[src/rtl/display_pkg.sv]
// rtl/display_pkg.sv - shared constants, segment patterns and scan FSM encoding for the display scanner
package display_pkg;

    localparam int DEF_TICK_DIV = 208333;

    localparam logic [6:0] SEG_BLANK = 7'h7F;

    // Active-low a..g on bits 6..0
    localparam logic [6:0] SEG_0 = 7'b0000001;
    localparam logic [6:0] SEG_1 = 7'b1001111;
    localparam logic [6:0] SEG_2 = 7'b0010010;
    localparam logic [6:0] SEG_3 = 7'b0000110;
    localparam logic [6:0] SEG_4 = 7'b1001100;
    localparam logic [6:0] SEG_5 = 7'b0100100;
    localparam logic [6:0] SEG_6 = 7'b0100000;
    localparam logic [6:0] SEG_7 = 7'b0001111;
    localparam logic [6:0] SEG_8 = 7'b0000000;
    localparam logic [6:0] SEG_9 = 7'b0000100;
    localparam logic [6:0] SEG_A = 7'b0001000;
    localparam logic [6:0] SEG_B = 7'b1100000;
    localparam logic [6:0] SEG_C = 7'b0110001;
    localparam logic [6:0] SEG_D = 7'b1000010;
    localparam logic [6:0] SEG_E = 7'b0110000;
    localparam logic [6:0] SEG_F = 7'b0111000;

    typedef enum logic [1:0] {
        ST_BLANK = 2'd0,
        ST_SHOW  = 2'd1,
        ST_OFF   = 2'd2
    } scan_state_t;

endpackage

[src/rtl/decodificador_7seg.sv]
// rtl/decodificador_7seg.sv - combinational hex to active-low 7-segment decoder
module decodificador_7seg
    import display_pkg::*;
(
    input  logic [3:0] hex_i,
    output logic [6:0] seg_o
);

    always_comb begin
        seg_o = SEG_BLANK;
        case (hex_i)
            4'h0: seg_o = SEG_0;
            4'h1: seg_o = SEG_1;
            4'h2: seg_o = SEG_2;
            4'h3: seg_o = SEG_3;
            4'h4: seg_o = SEG_4;
            4'h5: seg_o = SEG_5;
            4'h6: seg_o = SEG_6;
            4'h7: seg_o = SEG_7;
            4'h8: seg_o = SEG_8;
            4'h9: seg_o = SEG_9;
            4'hA: seg_o = SEG_A;
            4'hB: seg_o = SEG_B;
            4'hC: seg_o = SEG_C;
            4'hD: seg_o = SEG_D;
            4'hE: seg_o = SEG_E;
            4'hF: seg_o = SEG_F;
            default: seg_o = SEG_BLANK;
        endcase
    end

endmodule

[src/rtl/controlador_barrido_display.sv]
// rtl/controlador_barrido_display.sv - double-buffered 7-segment scan controller; LEADING_ZERO_BLANK_EN suppresses leading zeros
module controlador_barrido_display
    import display_pkg::*;
#(
    parameter int N_DIGITS  = 4,
    parameter int TICK_DIV  = DEF_TICK_DIV,
    parameter int BLANK_CYC = 1000
) (
    input  logic                        clk_i,
    input  logic                        reset_i,
    input  logic                        enable_i,
    input  logic [4*N_DIGITS-1:0]       hex_in_i,
    input  logic [N_DIGITS-1:0]         dp_in_i,
    input  logic                        load_i,
    output logic [N_DIGITS-1:0]         an_o,
    output logic [6:0]                  seg_o,
    output logic                        dp_o,
    output logic [$clog2(N_DIGITS)-1:0] digit_idx_o,
    output logic                        frame_done_o
);

    localparam int IW = $clog2(N_DIGITS);
    localparam int CW = $clog2(TICK_DIV);
    localparam logic [CW-1:0]       CNT_LAST = CW'(TICK_DIV - 1);
    localparam logic [CW-1:0]       CNT_SHOW = CW'(BLANK_CYC);
    localparam logic [IW-1:0]       DIG_LAST = IW'(N_DIGITS - 1);
    localparam logic [N_DIGITS-1:0] AN_ONE   = N_DIGITS'(1);

    scan_state_t             state_q, state_d;
    logic [CW-1:0]           cnt_q, cnt_d;
    logic [IW-1:0]           digit_q, digit_d;
    logic                    boundary;

    logic [4*N_DIGITS-1:0]   shadow_hex_q, active_hex_q;
    logic [N_DIGITS-1:0]     shadow_dp_q, active_dp_q;
    logic                    pending_q;

    logic [N_DIGITS-1:0]     an_q;
    logic [6:0]              seg_q;
    logic                    dp_q;
    logic                    frame_done_q;

    logic [3:0]              cur_nib;
    logic [6:0]              cur_seg;
    logic                    cur_dp;
    logic [N_DIGITS-1:0]     suppress;
    logic                    cur_supp;

    // Coming back from OFF restarts at cnt 0 so the first slot gets its full dark interval
    always_comb begin
        cnt_d    = cnt_q;
        digit_d  = digit_q;
        state_d  = state_q;
        boundary = 1'b0;
        if (!enable_i) begin
            cnt_d   = '0;
            digit_d = '0;
            state_d = ST_OFF;
        end else if (state_q == ST_OFF) begin
            cnt_d   = '0;
            digit_d = '0;
            state_d = ST_BLANK;
        end else if (cnt_q == CNT_LAST) begin
            cnt_d    = '0;
            state_d  = ST_BLANK;
            boundary = (digit_q == DIG_LAST);
            digit_d  = boundary ? '0 : digit_q + 1'b1;
        end else begin
            cnt_d   = cnt_q + 1'b1;
            state_d = (cnt_d < CNT_SHOW) ? ST_BLANK : ST_SHOW;
        end
    end

    assign cur_nib = active_hex_q[{digit_q, 2'b00} +: 4];
    assign cur_dp  = active_dp_q[digit_q];

    decodificador_7seg u_dec (
        .hex_i (cur_nib),
        .seg_o (cur_seg)
    );

`ifdef LEADING_ZERO_BLANK_EN
    logic zeros_above;

    always_comb begin
        suppress    = '0;
        zeros_above = 1'b1;
        for (int k = N_DIGITS - 1; k > 0; k--) begin
            zeros_above = zeros_above && (active_hex_q[4*k +: 4] == 4'h0);
            suppress[k] = zeros_above;
        end
    end
`else
    assign suppress = '0;
`endif

    assign cur_supp = suppress[digit_q];

    always_ff @(posedge clk_i) begin
        if (reset_i) begin
            state_q      <= ST_BLANK;
            cnt_q        <= '0;
            digit_q      <= '0;
            shadow_hex_q <= '0;
            shadow_dp_q  <= '0;
            active_hex_q <= '0;
            active_dp_q  <= '0;
            pending_q    <= 1'b0;
            an_q         <= '1;
            seg_q        <= SEG_BLANK;
            dp_q         <= 1'b1;
            frame_done_q <= 1'b0;
        end else begin
            state_q      <= state_d;
            cnt_q        <= cnt_d;
            digit_q      <= digit_d;
            frame_done_q <= boundary;

            // A load in the boundary cycle lands in shadow after active has copied the old shadow
            if (boundary && pending_q) begin
                active_hex_q <= shadow_hex_q;
                active_dp_q  <= shadow_dp_q;
            end
            if (load_i) begin
                shadow_hex_q <= hex_in_i;
                shadow_dp_q  <= dp_in_i;
                pending_q    <= 1'b1;
            end else if (boundary) begin
                pending_q    <= 1'b0;
            end

            an_q  <= '1;
            seg_q <= SEG_BLANK;
            dp_q  <= 1'b1;
            if (state_q == ST_SHOW && !(cur_supp && !cur_dp)) begin
                an_q  <= ~(AN_ONE << digit_q);
                seg_q <= cur_supp ? SEG_BLANK : cur_seg;
                dp_q  <= ~cur_dp;
            end
        end
    end

    assign an_o         = an_q;
    assign seg_o        = seg_q;
    assign dp_o         = dp_q;
    assign digit_idx_o  = digit_q;
    assign frame_done_o = frame_done_q;

endmodule

[config.mk]
export PLATFORM = asap7
export DESIGN_NAME = controlador_barrido_display
export DESIGN_NICKNAME = d
export VERILOG_FILES = /design/src/rtl/display_pkg.sv /design/src/rtl/decodificador_7seg.sv /design/src/rtl/controlador_barrido_display.sv
export SDC_FILE = /design/constraint.sdc
export NUM_CORES = 1
export LEC_CHECK = 0
export ABC_AREA = 0
export CAP_MARGIN = 20
export CORE_UTILIZATION = 63
export CORNER = BC
export DETAILED_ROUTE_END_ITERATION = 12
export DONT_BUFFER_PORTS = 1
export HOLD_SLACK_MARGIN = 12.0
export PLACE_DENSITY_LB_ADDON = 0.12
export SLEW_MARGIN = 20
export SYNTH_ARGS = -nofsm -noshare
export SYNTH_HDL_FRONTEND = slang
export SYNTH_HIERARCHICAL = 1
export SYNTH_MINIMUM_KEEP_SIZE = 0
export SYNTH_SLANG_ARGS = --single-unit
[constraint.sdc]
# times in ps, capacitances in fF
create_clock -name clk_i -period 270 [get_ports clk_i]
set_input_delay 40.5 -clock clk_i [delete_from_list [all_inputs] [get_ports clk_i]]
set_output_delay 40.5 -clock clk_i [all_outputs]
set_load 1 [all_outputs]
==> results of run 1 <==
==> routing by layer <==
metal	track usage, %	up-vias	part of all wire (%)
M1	-	1378	-
M2	18.0	1722	40
M3	17.8	130	50
M4	2.61	28	6.7
M5	2.88	0	3.0
M6	0	0	0
M7	0	-	0
==> worst reg2reg max path: stages, from the launching register on <==
cell                  delay, ps
DFFHQNx1_ASAP7_75t_R         40
BUFx3_ASAP7_75t_R            31
NAND2x1_ASAP7_75t_R          11
OA211x2_ASAP7_75t_R          26
AO21x1_ASAP7_75t_R           35
INVx1_ASAP7_75t_R            20
AND3x1_ASAP7_75t_R           25
AO21x1_ASAP7_75t_R           14
AO21x1_ASAP7_75t_R           13
OR2x2_ASAP7_75t_R            14
==> registers in the layout (all words and copies together), names as in the netlist <==
name          cells
active_dp_q       4
cnt_q            18
an_o              4
shadow_dp_q       4
dp_o              1
frame_done_o      1
active_hex_q     16
pending_q         1
seg_o             7
shadow_hex_q     16
digit_idx_o       2
state_q           2
==> cell usage after synthesis <==
cell | count | area, sq um
AOI211x1_ASAP7_75t_R | 11 | 1.92
AO32x1_ASAP7_75t_R | 1 | 0.117
AO22x1_ASAP7_75t_R | 2 | 0.262
INVx2_ASAP7_75t_R | 1 | 0.0583
AO21x1_ASAP7_75t_R | 19 | 1.66
MAJx2_ASAP7_75t_R | 1 | 0.131
NOR2x1_ASAP7_75t_R | 11 | 0.962
BUFx6f_ASAP7_75t_R | 3 | 0.437
XNOR2x2_ASAP7_75t_R | 3 | 0.481
OR2x2_ASAP7_75t_R | 14 | 1.22
NAND2x1_ASAP7_75t_R | 34 | 2.97
INVx1_ASAP7_75t_R | 45 | 1.97
OR3x1_ASAP7_75t_R | 21 | 1.84
NAND3x1_ASAP7_75t_R | 2 | 0.321
OA211x2_ASAP7_75t_R | 35 | 4.08
OR4x1_ASAP7_75t_R | 9 | 0.919
NOR2x2_ASAP7_75t_R | 1 | 0.146
AO221x1_ASAP7_75t_R | 2 | 0.292
AND2x4_ASAP7_75t_R | 1 | 0.146
BUFx3_ASAP7_75t_R | 4 | 0.350
AND2x2_ASAP7_75t_R | 9 | 0.787
NOR3x1_ASAP7_75t_R | 1 | 0.160
XOR2x2_ASAP7_75t_R | 5 | 0.802
BUFx2_ASAP7_75t_R | 19 | 1.39
AO21x2_ASAP7_75t_R | 1 | 0.102
OAI21x1_ASAP7_75t_R | 8 | 0.933
AO211x2_ASAP7_75t_R | 1 | 0.233
INVx6_ASAP7_75t_R | 1 | 0.117
BUFx12f_ASAP7_75t_R | 1 | 0.262
OA31x2_ASAP7_75t_R | 1 | 0.219
AND3x1_ASAP7_75t_R | 21 | 1.84
OA21x2_ASAP7_75t_R | 11 | 1.12
DFFHQNx1_ASAP7_75t_R | 76 | 22.2
OR5x1_ASAP7_75t_R | 6 | 0.700
==> power breakdown <==
group	internal (uW)	total (uW)	leakage (uW)	switching, uW
logic	27.7	48.2	0.0224	20.5
registers	430	440	0.0119	9.79
clock network	162	342	0.00178	180
total	620	830	0.0361	210
==> layout by cell type, fill, tap and decap left out, drive strengths merged, types with 11 or more instances in the layout <==
cell,Yosys,routed
INV,47,52
OR2,14,14
DFFHQN,76,76
OA211,35,35
OA21,11,11
AOI211,11,11
NAND2,34,34
AND3,21,21
BUF,27,65
AO21,20,20
NOR2,12,12
OR3,21,21
==> path summary, 6_finish.rpt <==
| kind | start | end | slack (ps) | cells after the start |
|---|---|---|---|---|
| setup reg to reg | digit_idx_o[0] | seg_o[0] | 32 | 9 |
| setup / recovery | digit_idx_o[0] | seg_o[0] | 32 | 9 |
| hold / removal | hex_in_i[6] | shadow_hex_q[6] | 19 | 3 |
| hold reg to reg | shadow_dp_q[3] | active_dp_q[3] | 41 | 1 |
==> area by class of cell <==
class	count	area, sq um
Sequential cell	76	22.2
Tap cell	66	1.92
Fill cell	387	23.1
Inverter	47	2.14
Clock buffer	11	1.53
Clock inverter	5	0.569
Timing Repair Buffer	54	4.10
Multi-Input combinational cell	231	24.4
==> logic make-up (layout without fill, tap and decap cells) <==
group / Yosys count / in the layout / share of synthesized area, %
AO/OA/AOI/OAI: 92 / 92 / 21.4
AND/OR/NAND/NOR: 130 / 130 / 23.5
buffers and inverters: 74 / 117 / 8.96
XOR/XNOR: 8 / 8 / 2.51
adder cells (fa/ha/maj): 1 / 1 / 0.257
flip-flops: 76 / 76 / 43.4
==> metrics by stage <==
step / cell area, sq um / total power, uW
2_1_floorplan: 51.1 / 487
3_3_place_gp: 51.3 / 485
3_5_place_dp: 51.3 / 486
4_1_cts: 56.7 / 829
5_1_grt: 56.8 / 848
6_report: 56.8 / 830
==> PnR_summary.wiki, run 1 <==
{| class="wikitable"
! Metric !! Value
|-
| Cell-by-cell listing of the critical path || BUFx3, NAND2x1, OA211x2, AO21x1, INVx1, AND3x1, AO21x1, AO21x1, OR2x2
|-
| M3 wire len || 406 microns
|-
| Hold violation count in the final report || 0
|-
| Total global routing overflow || 0
|-
| Type of the tightest min-delay check || in -> reg
|-
| #FFs+latches synth || 76
|-
| Maximum operating frequency || 4210 MHz
|-
| LEAKAGE || between 0.03 and 0.04 uW
|-
| Routability congestion estimate || about 0.52
|-
| Startpoint-to-endpoint class of the critical path || reg -> reg
|-
| Layout area overhead || 11.1%
|-
| Routed wl M4 || about 54 microns
|-
| Effective utilization at floorplan || around 64%
|-
| Syn avg cell area || ~0.13 sq um
|-
| Gate count after technology mapping || between 300 and 400
|-
| Max-cap violation count || 0
|-
| Power per Cell Area || roughly 15,000 nW/um^2
|-
| CTS H-tree depth || 3
|-
| Endpoint kind of the worst setup timing path || register
|-
| Crit start category || register
|-
| Crit path required time || 311 ps
|-
| Net count after synthesis || 405
|-
| Maximum fanout encountered on the critical timing path || 25
|-
| Post-Route Skew || just under 5 ps
|-
| Share of synthesized area occupied by flip-flops and latches || between 40 and 50%
|-
| Fin worst setup slack || 32.4 ps
|-
| Utilization of the core after routing || 71.1%
|-
| Wire length of the first global-routing pass || between 1 and 1.5 mm
|-
| Cell row count || 33
|-
| Quantity of gates resized following cts || 0
|-
| Fin. max-slew vios || 0
|-
| Time the worst path needs with I/O delays and setup || 238 ps
|-
| Die ar. || approximately 120 sq um
|-
| Number of global-route vias before repair || ~3,200
|-
| Vert. Die Dim || about 11 microns
|-
| Crit path buf inv count || 2
|-
| Worst-path cell with the longest stage delay || DFFHQNx1_ASAP7_75t_R
|-
| Detailed router's first-iteration violation count || roughly 110
|-
| Count of port buffers added during placement || 0
|-
| Total placed cells including tap cells || ~430
|-
| Post-route M2 wirelength || roughly 320 microns
|-
| Unrepaired setup endpoints after global routing || false
|-
| Peak supply drop || 0.00517 V
|-
| Total negative setup slack || 0 ps
|-
| HPWL after DPL || between 500 and 600 microns
|-
| Netlist area before placement || between 50 and 60 sq um
|-
| Clock transition at the registers of the reported paths || 35 ps
|-
| Cell Count, Final, Fillers Out || ~500
|-
| Inserted Clock Buffers || 9
|-
| TritonCTS clock tree || done
|-
| Arrival @ worst endpoint || around 280 ps
|-
| Top cell by count, worst path || AO21x1_ASAP7_75t_R
|-
| Share of layout cells above drive strength 1 || a little over a third
|-
| CTS Buffer Depth || 2
|-
| ANT cells || 0
|-
| Period Utilization, post-route || between 80 and 90%
|-
| Post-route DRC violation count || 0
|-
| Total number of vias || 3,258
|-
| Post-CTS Repair Setup Buffers || 0
|-
| Final net count || roughly 440
|-
| Worst hold margin || 19.3 ps
|-
| Routed len/inst || roughly 1.7 microns
|-
| CTS Hold Bufs || 45
|-
| Clock latency at the later pin of the worst-skew pair || a little over 50 ps
|-
| Clock root cell || BUFx2_ASAP7_75t_R
|-
| Core area || 79.9 sq um
|-
| Outcome || finished, final reports clean
|-
| Netlist cell types || 34
|-
| Worst-Margin Slew || 117 ps
|-
| Category of cells accounting for the largest share of critical-path delay || compound AO/OA/AOI/OAI gates
|-
| Pin count of the biggest net entering global routing || 31
|-
| Worst slack after detailed placement || ~34 ps
|-
| Max incr delay on CP || 40 ps
|-
| I/O pin total || 39
|-
| Width of the chip || approximately 11 microns
|-
| Number of sinks driven by the clock tree || 76
|-
| Slew HR || 63.4%
|-
| YS warnings || 33
|-
| Count of TritonRoute iterations in the first routing pass || 4
|-
| Detail Route Antenna Nets || 0
|-
| Post-DR vias/cell || 6.65
|-
| Total wirelength of the detailed-routed design || just over 800 microns
|-
| Final Setup Violations || 0
|-
| Global router's overall resource usage || under 10%
|}
Note: power is estimated with default switching activity, not from simulation.
==> inputs of run 2 (changes only) <==
Settings changed: CORE_ASPECT_RATIO from default to 1.2.
==> run 2 against run 1 <==
Net effect:
- die area grew 0.12%
- first-iteration DRC count fell by 52%
- sequential cell count did not move
- final area grew 0.49%
==> PnR_summary.wiki, run 2 (synthesis results as in run 1) <==
{| class="wikitable"
! Metric !! Value
|-
| Crit start category || register
|-
| Detailed router's first-iteration violation count || 50
|-
| Largest register FFs || 18
|-
| ANT cells || 0
|-
| Final Setup Violations || 0
|-
| Number of global-route vias before repair || ~3,200
|-
| Largest registers in the final layout || cnt_q: 18 flops, active_hex_q: 16 flops, shadow_hex_q: 16 flops
|-
| M3 GRT Util || about a fifth
|-
| Power per Cell Area || 14,200 nW/um^2
|-
| Max incr delay on CP || approximately 51 ps
|-
| I/O pin total || 39
|-
| Count of cell instances traversed by the critical path || 5
|-
| Cell-by-cell listing of the critical path || OR2x2, OR5x1, OR5x1, NOR2x2, OA211x2
|-
| Total number of vias || ~3,400
|-
| Detail Route Antenna Nets || 0
|-
| Unrepaired setup endpoints after global routing || false
|-
| Maximum fanout encountered on the critical timing path || 20
|-
| Max-cap violation count || 0
|-
| LEAKAGE || 0.0364 uW
|-
| Total placed cells including tap cells || between 400 and 500
|-
| Clock root cell || BUFx2_ASAP7_75t_R
|-
| TritonCTS clock tree || done
|-
| Final net count || around 450
|-
| Effective utilization at floorplan || 64.5%
|-
| CTS H-tree depth || 3
|-
| Outcome || finished, final reports clean
|-
| Total wirelength of the detailed-routed design || 868 microns
|-
| Core area || 79.3 sq um
|-
| Routed len/inst || ~1.7 microns
|-
| RR Startpoint || cnt_q[3]
|-
| Most Crowded Layer GR || M3
|-
| Number of cell instances on the worst register-to-register path || 5
|-
| Worst reg2reg setup slack || 32 ps
|-
| Crit path buf inv count || 0
|-
| Crit path required time || 310 ps
|-
| Worst-path cell with the longest stage delay || DFFHQNx1_ASAP7_75t_R
|-
| Endpoint kind of the worst setup timing path || register
|-
| CTS Buffer Depth || 2
|-
| Pin count of the biggest net entering global routing || 41
|-
| Endpoint of the most critical register-to-register path || active_hex_q[14]
|-
| Timing startpoint of the critical path || cnt_q[3]
|-
| Maximum operating frequency || approximately 4200 MHz
|-
| Type of the tightest min-delay check || in -> reg
|-
| Number of sinks driven by the clock tree || 76
|-
| Worst setup path end || active_hex_q[14]
|-
| Vert. Die Dim || approximately 12 microns
|-
| Reg with most FFs || cnt_q
|-
| Cell Count, Final, Fillers Out || about 500
|-
| Wire length of the first global-routing pass || around 1.4 mm
|-
| Peak supply drop || ~0.0045 V
|-
| Total negative setup slack || 0 ps
|-
| Worst slack after detailed placement || 33.8 ps
|-
| M2 GRT Util || between 15 and 20%
|-
| Worst hold margin || about 22 ps
|-
| Post-CTS Repair Setup Buffers || 0
|-
| Clock transition at the registers of the reported paths || 27 ps
|-
| Leading cell type in the layout, fill and taps excluded || DFFHQNx1_ASAP7_75t_R
|-
| HPWL after DPL || ~600 microns
|-
| Global router's overall resource usage || approximately a tenth
|-
| Post-DR vias/cell || 6.80
|-
| Cell row count || 36
|-
| Width of the chip || between 10 and 15 microns
|-
| Arrival @ worst endpoint || around 280 ps
|-
| Category of cells accounting for the largest share of critical-path delay || simple AND/OR/NAND/NOR gates
|-
| Slew HR || between 70% and 80%
|-
| Clock latency at the later pin of the worst-skew pair || about 48 ps
|-
| Top cell by count, worst path || OR5x1_ASAP7_75t_R
|-
| Share of layout cells above drive strength 1 || 37.0%
|-
| Count of port buffers added during placement || 0
|-
| Startpoint-to-endpoint class of the critical path || reg -> reg
|-
| Inserted Clock Buffers || 9
|-
| Die ar. || between 100 and 150 sq um
|-
| M4 Track Usage GR || under 10%
|-
| Count of TritonRoute iterations in the first routing pass || 2
|-
| Fin. max-slew vios || 0
|-
| Worst-Margin Slew || ~90 ps
|-
| Commonest non-fill, non-tap cells in the layout || DFFHQNx1_ASAP7_75t_R (76), BUFx2_ASAP7_75t_R (57), INVx1_ASAP7_75t_R (45), OA211x2_ASAP7_75t_R (35), NAND2x1_ASAP7_75t_R (34)
|-
| Layout area overhead || 11.7%
|-
| Min-Delay Startpoint || enable_i
|-
| Fin worst setup slack || around 32 ps
|-
| Post-Route Skew || between 4 and 5 ps
|-
| Total global routing overflow || 0
|-
| Post-route DRC violation count || 0
|-
| Time the worst path needs with I/O delays and setup || about 240 ps
|-
| Period Utilization, post-route || 88.3%
|-
| Hold violation count in the final report || 0
|-
| Routability congestion estimate || 0.547
|}
run 2: cell count changes in the layout (fill, tap and decap cells not counted), sizes merged:
cell	previous run	this run
INV	52	48
BUF	65	72
run 2: worst register-to-register path, delay by kind of cell, from the launching register on:
family,cells,stage delay [ps]
DFF,1,51
and+or+nand+nor,4,144
AOI/OAI and AO/OA,1,37
run 2: layout make-up:
| class | count | area (sq um) |
|---|---|---|
| fill | 408 | 22.2 |
| timing repair buffer | 57 | 4.36 |
| inverter | 47 | 2.14 |
| sequential | 76 | 22.2 |
| tap | 72 | 2.10 |
| clock inverter | 1 | 0.0729 |
| clock buffer | 15 | 1.87 |
| multi-input combinational | 231 | 24.4 |
run 2: worst min path at each step:
stage | endpoint | slack (ps) | cells after the start
2_1_floorplan | state_q[1] | 37 | 1
3_3_place_gp | state_q[1] | 37 | 1
3_5_place_dp | state_q[1] | 37 | 1
4_1_cts | pending_q | 13 | 3
5_1_grt | state_q[1] | 18 | 4
6_report | state_q[1] | 22 | 4
run 2: what timing repair did:
item,4_1_cts,5_1_grt
hold buffers,45,2
gates resized for setup,0,0
endpoints found under the hold margin,34,2
run 2: per-stage QoR:
| step | total power, uW | area (sq um) | utilization (%) |
|---|---|---|---|
| after floorplan | 487 | 51.1 | - |
| after global placement | 486 | 51.7 | 65.3 |
| after detailed placement | 487 | 51.7 | 65.3 |
| after CTS | 806 | 56.9 | 71.8 |
| after global routing | 826 | 57.1 | 72.0 |
| final | 808 | 57.1 | 72.0 |
run 2: report_power, final:
| part | internal [uW] | leakage [uW] | switching [uW] |
|---|---|---|---|
| registers | 430 | 0.0119 | 8.82 |
| logic | 27.9 | 0.0229 | 22.2 |
| clock network | 168 | 0.00157 | 152 |
run 2: routing by layer:
layer / part of all wire [%] / up-vias / wire length [microns]
M1: - / 1384 / -
M2: 35 / 1805 / 305
M3: 53 / 166 / 460
M4: 8.3 / 37 / 72
M5: 3.5 / 0 / 30
M6: 0 / 0 / 0
M7: 0 / - / 0
==> inputs of run 3 (changes only) <==
Settings changed: CORE_UTILIZATION 63 to 65.
Clock period 270 ps to 300 ps, I/O delays scaled along.
==> run 3 against run 2 <==
Net effect:
- clock power down 39%
- sequential share of layout area up 1.9 points
- sequential power down 10%
- sequential cell count unchanged
- critical path depth unchanged
- via count down 4.0%
- highest routed layer unchanged
- maximum frequency down 7.2%
==> PnR_summary.wiki, run 3 (synthesis results as in run 1) <==
{| class="wikitable"
! Metric !! Value
|-
| Pin count of the biggest net entering global routing || 31
|-
| Peak supply drop || 0.00297 V
|-
| Vert. Die Dim || about 12 microns
|-
| Post-Route Skew || between 4 and 5 ps
|-
| Crit path required time || between 300 and 400 ps
|-
| Quantity of gates resized following cts || 0
|-
| Crit start category || register
|-
| Post-route DRC violation count || 0
|-
| Type of the tightest min-delay check || in -> reg
|-
| Number of global-route vias before repair || 3,121
|-
| Post-CTS Repair Setup Buffers || 0
|-
| Share of layout cells above drive strength 1 || approximately a third
|-
| Total placed cells including tap cells || roughly 430
|-
| Detailed router's first-iteration violation count || 72
|-
| Maximum fanout encountered on the critical timing path || 20
|-
| Outcome || finished, final reports clean
|-
| Cell row count || 35
|-
| Wire length of the first global-routing pass || 1.39 mm
|-
| Fill cell total of the finished layout || approximately 410
|-
| CTS Buffer Depth || 2
|-
| Total number of vias || approximately 3,300
|-
| Post-route M2 wirelength || roughly 300 microns
|-
| Maximum operating frequency || between 3000 and 4000 MHz
|-
| Worst hold margin || approximately 14 ps
|-
| Width of the chip || around 10 microns
|-
| Worst-Margin Slew || approximately 120 ps
|-
| Endpoint kind of the worst setup timing path || register
|-
| Routed len/inst || between 1.5 and 2 microns
|-
| HPWL after DPL || 606 microns
|-
| Hold violation count in the final report || 0
|-
| Clock latency at the later pin of the worst-skew pair || around 48 ps
|-
| Unrepaired setup endpoints after global routing || false
|-
| Clock root cell || BUFx2_ASAP7_75t_R
|-
| Global router's overall resource usage || a little under a tenth
|-
| Post-DR vias/cell || between 6 and 7
|-
| Routability congestion estimate || roughly 0.55
|-
| Count of port buffers added during placement || 0
|-
| Fin. max-slew vios || 0
|-
| Reg with most FFs || cnt_q
|-
| Largest register FFs || 18
|-
| Arrival @ worst endpoint || between 200 and 300 ps
|-
| Cell Count, Final, Fillers Out || about 470
|-
| Layout area overhead || 6.53%
|-
| Slew HR || 61.2%
|-
| CTS H-tree depth || 3
|-
| Max Used Layer || M5
|-
| Detail Route Antenna Nets || 0
|-
| Total wirelength of the detailed-routed design || 844 microns
|-
| Clock transition at the registers of the reported paths || roughly 31 ps
|-
| Inserted Clock Buffers || 9
|-
| Die ar. || between 100 and 150 sq um
|-
| M3 wire len || about 450 microns
|-
| Time the worst path needs with I/O delays and setup || approximately 260 ps
|-
| Routed wl M4 || about 59 microns
|-
| Power per Cell Area || between 10,000 and 15,000 nW/um^2
|-
| Total negative setup slack || 0 ps
|-
| Number of sinks driven by the clock tree || 76
|-
| Count of TritonRoute iterations in the first routing pass || 4
|-
| Effective utilization at floorplan || between 60 and 70%
|-
| Total global routing overflow || 0
|-
| ANT cells || 0
|-
| Startpoint-to-endpoint class of the critical path || reg -> reg
|-
| Final Setup Violations || 0
|-
| Leading cell type in the layout, fill and taps excluded || DFFHQNx1_ASAP7_75t_R
|-
| LEAKAGE || between 0.03 and 0.04 uW
|-
| I/O pin total || 39
|-
| Core area || 76.0 sq um
|-
| Max-cap violation count || 0
|-
| TritonCTS clock tree || done
|-
| Period Utilization, post-route || between 80% and 90%
|-
| Largest registers in the final layout || cnt_q: 18 flops, active_hex_q: 16 flops, shadow_hex_q: 16 flops
|-
| Final net count || 423
|-
| Commonest non-fill, non-tap cells in the layout || DFFHQNx1_ASAP7_75t_R (76), INVx1_ASAP7_75t_R (45), BUFx2_ASAP7_75t_R (36), OA211x2_ASAP7_75t_R (35), NAND2x1_ASAP7_75t_R (34)
|}
run 3: cell type report:
cell class | count | area [sq um] | area share, %
multi-input combinational | 231 | 24.4 | 44.8
timing repair buffer | 34 | 2.58 | 4.74
tap | 70 | 2.04 | 3.75
sequential | 76 | 22.2 | 40.7
clock buffer | 9 | 0.656 | 1.20
inverter | 47 | 2.14 | 3.94
clock inverter | 6 | 0.496 | 0.910
run 3: metrics by stage:
step	cell area (sq um)	power, uW	worst slack (ps)	utilization [%]
2_1_floorplan	51.1	438	66.2	-
3_3_place_gp	51.3	438	49.7	67.5
3_5_place_dp	51.3	438	45.7	67.5
4_1_cts	54.2	629	45.9	71.3
5_1_grt	54.5	642	38.5	71.6
6_report	54.5	629	43.1	71.6
run 3: layer usage:
| layer | GRT usage, % | up-vias |
|---|---|---|
| M4 | 2.98 | 36 |
| M5 | 3.20 | 0 |
| M3 | 20.2 | 147 |
| M7 | 0 | - |
| M1 | - | 1337 |
| M2 | 18.0 | 1737 |
| M6 | 0 | 0 |
run 3: final timing paths:
path | depth (start not counted) | startpoint | endpoint | slack, ps
setup / recovery | 5 | cnt_q[10] | active_dp_q[1] | 43
hold / removal | 2 | hex_in_i[15] | shadow_hex_q[15] | 14
setup reg to reg | 5 | cnt_q[10] | active_dp_q[1] | 43
hold reg to reg | 1 | shadow_dp_q[2] | active_dp_q[2] | 39
run 3: report_power, final:
group / internal (uW) / switching, uW / leakage [uW]
Clock: 53.6 / 142 / 0.000750
Sequential: 387 / 6.75 / 0.0119
Combinational: 19.6 / 19.5 / 0.0213
Total: 460 / 168 / 0.0340
run 3: repair_timing:
action,4_1_cts,5_1_grt
hold endpoints to repair,34,3
hold buffers,24,3
setup endpoints to repair,0,0
run 3: worst max-delay path, cell delays in order, from the launching register on:
cell	delay, ps
DFFHQNx1_ASAP7_75t_R	55
OR2x2_ASAP7_75t_R	24
OR5x1_ASAP7_75t_R	35
OR5x1_ASAP7_75t_R	58
NOR2x2_ASAP7_75t_R	44
OA211x2_ASAP7_75t_R	30
